`src/rtl/pipeline_hazard_ctrl_if.sv`:
```
// Hazard-sequencer bundle: pipeline status toward the sequencer, stall/flush/hold controls back.
// The master side is the pipeline datapath, the slave side is pipeline_hazard_ctrl.
interface pipeline_hazard_ctrl_if;
    logic [4:0] ID_Rs;
    logic [4:0] ID_Rt;
    logic       ID_UsesRt;
    logic       EX_MemRead;
    logic [4:0] EX_WriteReg;
    logic       MEM_BranchTaken;
    logic       MEM_MemAccess;
    logic       Mem_Ready;
    logic       PCWre;
    logic       IF_ID_Write;
    logic       Stage_Hold;
    logic       IF_ID_Flush;
    logic       ID_EX_Flush;
    logic       EX_MEM_Flush;
    logic       Trap;
    logic [1:0] State;

    modport master (
        output ID_Rs, ID_Rt, ID_UsesRt, EX_MemRead, EX_WriteReg,
               MEM_BranchTaken, MEM_MemAccess, Mem_Ready,
        input  PCWre, IF_ID_Write, Stage_Hold, IF_ID_Flush, ID_EX_Flush,
               EX_MEM_Flush, Trap, State
    );

    modport slave (
        input  ID_Rs, ID_Rt, ID_UsesRt, EX_MemRead, EX_WriteReg,
               MEM_BranchTaken, MEM_MemAccess, Mem_Ready,
        output PCWre, IF_ID_Write, Stage_Hold, IF_ID_Flush, ID_EX_Flush,
               EX_MEM_Flush, Trap, State
    );
endinterface

```
`src/rtl/pipeline_hazard_ctrl.sv`:
```
// Stall/flush sequencer for the 5-stage pipeline: load-use bubble, branch flush, memory-wait freeze with timeout trap.
// Optional HAZARD_PERF_CNT_EN adds saturating Stall_Cnt/Flush_Cnt/Wait_Cnt outputs.
module pipeline_hazard_ctrl #(
    parameter int MEM_TIMEOUT = 15
`ifdef HAZARD_PERF_CNT_EN
    ,
    parameter int CNT_W = 16
`endif
) (
    input  logic                      Clk,
    input  logic                      Reset,
    pipeline_hazard_ctrl_if.slave     bus
`ifdef HAZARD_PERF_CNT_EN
    ,
    output logic [CNT_W-1:0]          Stall_Cnt,
    output logic [CNT_W-1:0]          Flush_Cnt,
    output logic [CNT_W-1:0]          Wait_Cnt
`endif
);
    typedef enum logic [1:0] {
        ST_RUN      = 2'd0,
        ST_MEM_WAIT = 2'd1,
        ST_TRAP     = 2'd2
    } state_t;

    state_t     r_state;
    logic [7:0] r_wait_cnt;
    logic       w_load_use;
    logic       w_hold_req;

    assign w_load_use = bus.EX_MemRead && (bus.EX_WriteReg != 5'd0) &&
                        ((bus.EX_WriteReg == bus.ID_Rs) ||
                         (bus.ID_UsesRt && (bus.EX_WriteReg == bus.ID_Rt)));

    // Once waiting, only Mem_Ready releases the freeze regardless of MEM_MemAccess.
    assign w_hold_req = (r_state == ST_MEM_WAIT) ? !bus.Mem_Ready
                                                 : (bus.MEM_MemAccess && !bus.Mem_Ready);

    always_comb begin
        bus.PCWre        = 1'b1;
        bus.IF_ID_Write  = 1'b1;
        bus.Stage_Hold   = 1'b0;
        bus.IF_ID_Flush  = 1'b0;
        bus.ID_EX_Flush  = 1'b0;
        bus.EX_MEM_Flush = 1'b0;
        bus.Trap         = 1'b0;
        if (!Reset) begin
            if (r_state == ST_TRAP) begin
                bus.PCWre       = 1'b0;
                bus.IF_ID_Write = 1'b0;
                bus.Stage_Hold  = 1'b1;
                bus.Trap        = 1'b1;
            end else if (w_hold_req) begin
                bus.PCWre       = 1'b0;
                bus.IF_ID_Write = 1'b0;
                bus.Stage_Hold  = 1'b1;
            end else if (bus.MEM_BranchTaken) begin
                bus.IF_ID_Flush  = 1'b1;
                bus.ID_EX_Flush  = 1'b1;
                bus.EX_MEM_Flush = 1'b1;
            end else if (w_load_use) begin
                bus.PCWre       = 1'b0;
                bus.IF_ID_Write = 1'b0;
                bus.ID_EX_Flush = 1'b1;
            end
        end
    end

    assign bus.State = r_state;

    always_ff @(posedge Clk) begin
        if (Reset) begin
            r_state    <= ST_RUN;
            r_wait_cnt <= 8'd0;
        end else begin
            case (r_state)
                ST_RUN: begin
                    if (w_hold_req) begin
                        r_state    <= ST_MEM_WAIT;
                        r_wait_cnt <= 8'd1;
                    end
                end
                ST_MEM_WAIT: begin
                    if (bus.Mem_Ready) begin
                        r_state    <= ST_RUN;
                        r_wait_cnt <= 8'd0;
                    end else if (r_wait_cnt == 8'(MEM_TIMEOUT)) begin
                        r_state <= ST_TRAP;
                    end else begin
                        r_wait_cnt <= r_wait_cnt + 8'd1;
                    end
                end
                default: r_state <= ST_TRAP;
            endcase
        end
    end

`ifdef HAZARD_PERF_CNT_EN
    logic [CNT_W-1:0] r_stall_cnt;
    logic [CNT_W-1:0] r_flush_cnt;
    logic [CNT_W-1:0] r_wait_evt_cnt;
    logic [2:0]       w_evt;

    // Wait_Cnt counts only frozen MEM_WAIT cycles; the releasing ready cycle is not a wait.
    assign w_evt = {(r_state == ST_MEM_WAIT) && !bus.Mem_Ready,
                    bus.EX_MEM_Flush,
                    !bus.PCWre};

    always_ff @(posedge Clk) begin
        if (Reset) begin
            r_stall_cnt    <= '0;
            r_flush_cnt    <= '0;
            r_wait_evt_cnt <= '0;
        end else begin
            if (w_evt[0] && !(&r_stall_cnt))    r_stall_cnt    <= r_stall_cnt + 1'b1;
            if (w_evt[1] && !(&r_flush_cnt))    r_flush_cnt    <= r_flush_cnt + 1'b1;
            if (w_evt[2] && !(&r_wait_evt_cnt)) r_wait_evt_cnt <= r_wait_evt_cnt + 1'b1;
        end
    end

    assign Stall_Cnt = r_stall_cnt;
    assign Flush_Cnt = r_flush_cnt;
    assign Wait_Cnt  = r_wait_evt_cnt;
`endif
endmodule

```
`src/flat_wrapper.sv`:
```
// flat-port wrapper written by rule: the top's interface ports become plain ports
module pipeline_hazard_ctrl_flat 
#(
    parameter int MEM_TIMEOUT = 15

)
  (Clk, Reset, bus_ID_Rs, bus_ID_Rt, bus_ID_UsesRt, bus_EX_MemRead, bus_EX_WriteReg, bus_MEM_BranchTaken, bus_MEM_MemAccess, bus_Mem_Ready, bus_PCWre, bus_IF_ID_Write, bus_Stage_Hold, bus_IF_ID_Flush, bus_ID_EX_Flush, bus_EX_MEM_Flush, bus_Trap, bus_State);
  pipeline_hazard_ctrl_if bus_i ();
  input  logic Clk;
  input  logic Reset;
  input wire logic [$bits(bus_i.ID_Rs)-1:0] bus_ID_Rs;
  input wire logic [$bits(bus_i.ID_Rt)-1:0] bus_ID_Rt;
  input wire logic [$bits(bus_i.ID_UsesRt)-1:0] bus_ID_UsesRt;
  input wire logic [$bits(bus_i.EX_MemRead)-1:0] bus_EX_MemRead;
  input wire logic [$bits(bus_i.EX_WriteReg)-1:0] bus_EX_WriteReg;
  input wire logic [$bits(bus_i.MEM_BranchTaken)-1:0] bus_MEM_BranchTaken;
  input wire logic [$bits(bus_i.MEM_MemAccess)-1:0] bus_MEM_MemAccess;
  input wire logic [$bits(bus_i.Mem_Ready)-1:0] bus_Mem_Ready;
  output wire logic [$bits(bus_i.PCWre)-1:0] bus_PCWre;
  output wire logic [$bits(bus_i.IF_ID_Write)-1:0] bus_IF_ID_Write;
  output wire logic [$bits(bus_i.Stage_Hold)-1:0] bus_Stage_Hold;
  output wire logic [$bits(bus_i.IF_ID_Flush)-1:0] bus_IF_ID_Flush;
  output wire logic [$bits(bus_i.ID_EX_Flush)-1:0] bus_ID_EX_Flush;
  output wire logic [$bits(bus_i.EX_MEM_Flush)-1:0] bus_EX_MEM_Flush;
  output wire logic [$bits(bus_i.Trap)-1:0] bus_Trap;
  output wire logic [$bits(bus_i.State)-1:0] bus_State;
  assign bus_i.ID_Rs = bus_ID_Rs;
  assign bus_i.ID_Rt = bus_ID_Rt;
  assign bus_i.ID_UsesRt = bus_ID_UsesRt;
  assign bus_i.EX_MemRead = bus_EX_MemRead;
  assign bus_i.EX_WriteReg = bus_EX_WriteReg;
  assign bus_i.MEM_BranchTaken = bus_MEM_BranchTaken;
  assign bus_i.MEM_MemAccess = bus_MEM_MemAccess;
  assign bus_i.Mem_Ready = bus_Mem_Ready;
  assign bus_PCWre = bus_i.PCWre;
  assign bus_IF_ID_Write = bus_i.IF_ID_Write;
  assign bus_Stage_Hold = bus_i.Stage_Hold;
  assign bus_IF_ID_Flush = bus_i.IF_ID_Flush;
  assign bus_ID_EX_Flush = bus_i.ID_EX_Flush;
  assign bus_EX_MEM_Flush = bus_i.EX_MEM_Flush;
  assign bus_Trap = bus_i.Trap;
  assign bus_State = bus_i.State;
  pipeline_hazard_ctrl #(.MEM_TIMEOUT(MEM_TIMEOUT)) u_core (.Clk(Clk), .Reset(Reset), .bus(bus_i));
endmodule
```
`config.mk`:
```
export PLATFORM = asap7
export DESIGN_NAME = pipeline_hazard_ctrl_flat
export DESIGN_NICKNAME = d
export VERILOG_FILES = /design/src/rtl/pipeline_hazard_ctrl_if.sv /design/src/rtl/pipeline_hazard_ctrl.sv /design/src/flat_wrapper.sv
export SDC_FILE = /design/constraint.sdc
export NUM_CORES = 1
export LEC_CHECK = 0
export ABC_AREA = 1
export CORE_ASPECT_RATIO = 0.75
export CORE_UTILIZATION = 60
export CORNER = BC
export DETAILED_ROUTE_END_ITERATION = 8
export DONT_BUFFER_PORTS = 1
export PLACE_DENSITY = 0.87
export SYNTH_ARGS = -nofsm -noshare
export SYNTH_HDL_FRONTEND = slang
export SYNTH_SLANG_ARGS = --single-unit
```
`constraint.sdc`:
```
# times in ps, capacitances in fF
create_clock -name Clk -period 300 [get_ports Clk]
set_clock_uncertainty 5 [all_clocks]
set_input_delay 0 -clock Clk [delete_from_list [all_inputs] [get_ports Clk]]
set_output_delay 0 -clock Clk [all_outputs]
set_load 1 [all_outputs]
```
==> summary.txt <==
Run status
  • Outcome: completed

Final layout
  • Most frequent cells in the layout: INVx1 (23), NOR2x1 (16), NAND2x1 (11), AOI21x1 (11)
  • Finished Cell Area: between 15 and 20 µm²
  • FF/Latch Area: 2.92 µm²
  • Post-route non-filler standard cell count: 169
  • Antenna diodes: 0
  • Filler cells: between 100 and 150
  • P&R area growth vs syn: 8.72%
  • Share of post-route cells with drive strength above 1: 28.8%
  • Most common cell after layout, fill and taps aside: INVx1
  • Multi-input gate area: between 10 and 15 µm²
  • Post-layout nets: 163

Detailed routing
  • Final WL: 253 µm
  • Drt drc: 0
  • DR WL/cell: 1.50 µm
  • DR vias/cell: 6.16
  • DR iter-0 viols: 10
  • Final ANT Viol Nets: 0
  • Via Count: approximately 1000
  • Pre-antenna DRT Iters: 2

Timing
  • Fin crit period: between 150 and 200 ps
  • # setup viols final: 0
  • Max_slew headroom: 76.6%
  • Final setup TNS: 0 ps
  • Maximum clock frequency: 5190 MHz
  • Final Hold Vio Count: 0
  • Worst-margin pin slew: 75.0 ps
  • RSZ-0062 raised after global routing: no
  • Max-slew violations: 0
  • Tcrit/Tclk final: approximately 64%
  • WHS: 2.46 ps
  • Worst Slack Setup Final: 108 ps

Place
  • GPL Wtd Cong: 0.487
  • Dpl cells: 159
  • Place WS: 113 ps
  • Port Buf Inserts: 0
  • Cell Area, Placed: 15.6 µm²
  • Dpl hpwl: 221 µm

Worst hold path
  • Hold Path Sink: u_core.bus.State[0]$_SDFFE_PP0P_
  • HP Class: input pin to flip-flop
  • Hold_sp: bus_MEM_MemAccess
  • Hold path depth: 4

Floorplan
  • Placeable Area: 23.2 µm²
  • Die height: 6.34 µm
  • Num rows: 15
  • Die area: just under 50 µm²
  • Die boundary width: 7.78 µm
  • I/O pin count: 31
  • Initial core utilization: 64.9%

Clocking
  • CTS tree: built
  • TritonCTS sink count: 10
  • Max clock buf depth: 2
  • Total CTS buffers: 3
  • Root Buffer: BUFx2
  • Skew-Pair Late Insertion Delay: around 30 ps
  • Clock transition at path regs: 14 ps
  • Number of H-tree levels: 1

Logic synthesis
  • Synth Instances: ~130
  • Net count after synthesis: about 150
  • Synth cell types: 28
  • Cell Area, Synth: 15.0 µm²
  • Synth warn: 1
  • Synthesized area per cell: 0.114 µm²
  • #FFs+latches synth: 10
  • Seq/Total Area, Yosys: 19.4%

Power and ir drop
  • Max VDD drop: ~3.8 mV
  • Leak: 9.64 nW
  • Pwr Density: 7260 nW/µm²

Critical path
  • FF-to-FF Start: u_core.r_wait_cnt[0]$_SDFFE_PP0P_
  • Worst path buffer plus inverter count: 1
  • R2R Setup Slk: 108 ps
  • CP arrival: 210 ps
  • Crit path kind: flip-flop to flip-flop
  • Crit path required time: 318 ps
  • FF-to-FF End: u_core.r_wait_cnt[7]$_SDFFE_PP0P_
  • Slowest-stage cell, CP: DFFHQNx1
  • CP Capture Type: flip-flop
  • Worst Path Max Fanout: 11
  • Crit-path cells: NOR2x2 -> NAND3x2 -> NOR2x2 -> AOI21x1 -> NAND3x1 -> AOI21x1 -> BUFx2
  • Max incr delay on CP: about 54 ps
  • CP Launch Type: flip-flop
  • Top delay family on crit path: simple AND/OR/NAND/NOR gates
  • Worst Reg-to-Reg Cells: 7

Global routing
  • GRT Total Usage: 6.84%
  • Largest net degree at the start of global routing: 12
  • First-pass GRT wire length: 437 µm
  • Vias in the first global route: 1024
  • Congestion Overflow GR: 0

Flow run
  • Max_cap viols: 0
## metal layers
metal / routed length (µm) / share of wire (%) / up-vias / GRT usage (%)
M7: 0 / 0 / - / 0
M6: 0 / 0 / 0 / 0
M5: 17 / 6.7 / 0 / 2.94
M4: 31 / 12 / 23 / 3.28
M3: 101 / 40 / 68 / 11.1
M2: 103 / 41 / 519 / 16.7
M1: - / - / 431 / -
## synth_stat cells
master,instances,area (µm²)
INVx2,2,0.117
OAI22x1,2,0.292
NOR2x2,5,0.729
AO21x2,3,0.306
AOI21x1,11,1.28
AO21x1,7,0.612
NOR2x1,16,1.40
AND2x2,4,0.350
AND4x1,2,0.204
OR4x1,1,0.102
INVx4,1,0.0875
NAND3x1,5,0.802
XOR2x2,5,0.802
OA21x2,3,0.306
AND3x4,1,0.204
AOI22x1,2,0.292
NAND3x2,1,0.292
OAI21x1,5,0.583
AND3x1,2,0.175
BUFx6f,1,0.146
NAND2x1,11,0.962
INVx8,1,0.146
INVx1,23,1.01
XNOR2x2,2,0.321
DFFHQNx1,10,2.92
BUFx2,2,0.146
INVx3,2,0.146
NOR3x1,2,0.321
## sequential cells by signal (all words and copies together) (netlist names)
| signal | count |
|---|---|
| u_core.bus.State | 2 |
| u_core.r_wait_cnt | 8 |
## per-stage QoR
| step | total power, mW | utilization, % |
|---|---|---|
| 2_1_floorplan | 0.0877 | - |
| 3_3_place_gp | 0.0876 | 67.4 |
| 3_5_place_dp | 0.0883 | 67.4 |
| 4_1_cts | 0.119 | 70.6 |
| 5_1_grt | 0.122 | 70.6 |
| 6_report | 0.119 | 70.6 |
## cell families after synthesis
family | synth area share, %
xor gates and xnor gates | 7.46
DFF | 19.4
buffers and inverters | 11.9
and+or+nand+nor | 36.8
AOI/OAI and AO/OA | 24.4
## repair_timing
action / in CTS / in global routing
hold endpoints to repair: 10 / 0
resized for setup: 0 / 0
setup buffers: 0 / 0
hold buffers: 7 / 0
## worst reg2reg max path: stages (launching register included)
cell and delay (ps):
DFFHQNx1 54, NOR2x2 22, NAND3x2 19, NOR2x2 11
AOI21x1 37, NAND3x1 15, AOI21x1 11, BUFx2 14
## where the power goes
part / leakage [nW] / internal (mW) / switching (mW) / total (mW)
registers: 1.64 / 0.0513 / 0.00191 / 0.0532
logic: 7.87 / 0.0164 / 0.0194 / 0.0358
clock network: 0.130 / 0.0135 / 0.0162 / 0.0297
total: 9.64 / 0.0812 / 0.0375 / 0.119
## how the worst max path moves through the flow
| stage | cells after the start | slack [ps] | end | start |
|---|---|---|---|---|
| 2_1_floorplan | 6 | 127 | u_core.r_wait_cnt[5]$_SDFFE_PP0P_ | u_core.r_wait_cnt[0]$_SDFFE_PP0P_ |
| 3_3_place_gp | 6 | 116 | u_core.r_wait_cnt[4]$_SDFFE_PP0P_ | u_core.r_wait_cnt[0]$_SDFFE_PP0P_ |
| 3_5_place_dp | 6 | 113 | u_core.r_wait_cnt[4]$_SDFFE_PP0P_ | u_core.r_wait_cnt[0]$_SDFFE_PP0P_ |
| 4_1_cts | 7 | 108 | u_core.r_wait_cnt[7]$_SDFFE_PP0P_ | u_core.r_wait_cnt[0]$_SDFFE_PP0P_ |
| 5_1_grt | 7 | 100 | u_core.r_wait_cnt[7]$_SDFFE_PP0P_ | u_core.r_wait_cnt[0]$_SDFFE_PP0P_ |
| 6_report | 7 | 108 | u_core.r_wait_cnt[7]$_SDFFE_PP0P_ | u_core.r_wait_cnt[0]$_SDFFE_PP0P_ |
## final cells by class
class	count	area share [%]
inverter	29	9.18
multi-input combinational	90	63.2
sequential	10	17.8
timing repair buffer	7	3.12
clock buffer	3	1.34
tap	30	5.35
Power figures use the tool's default switching activity.
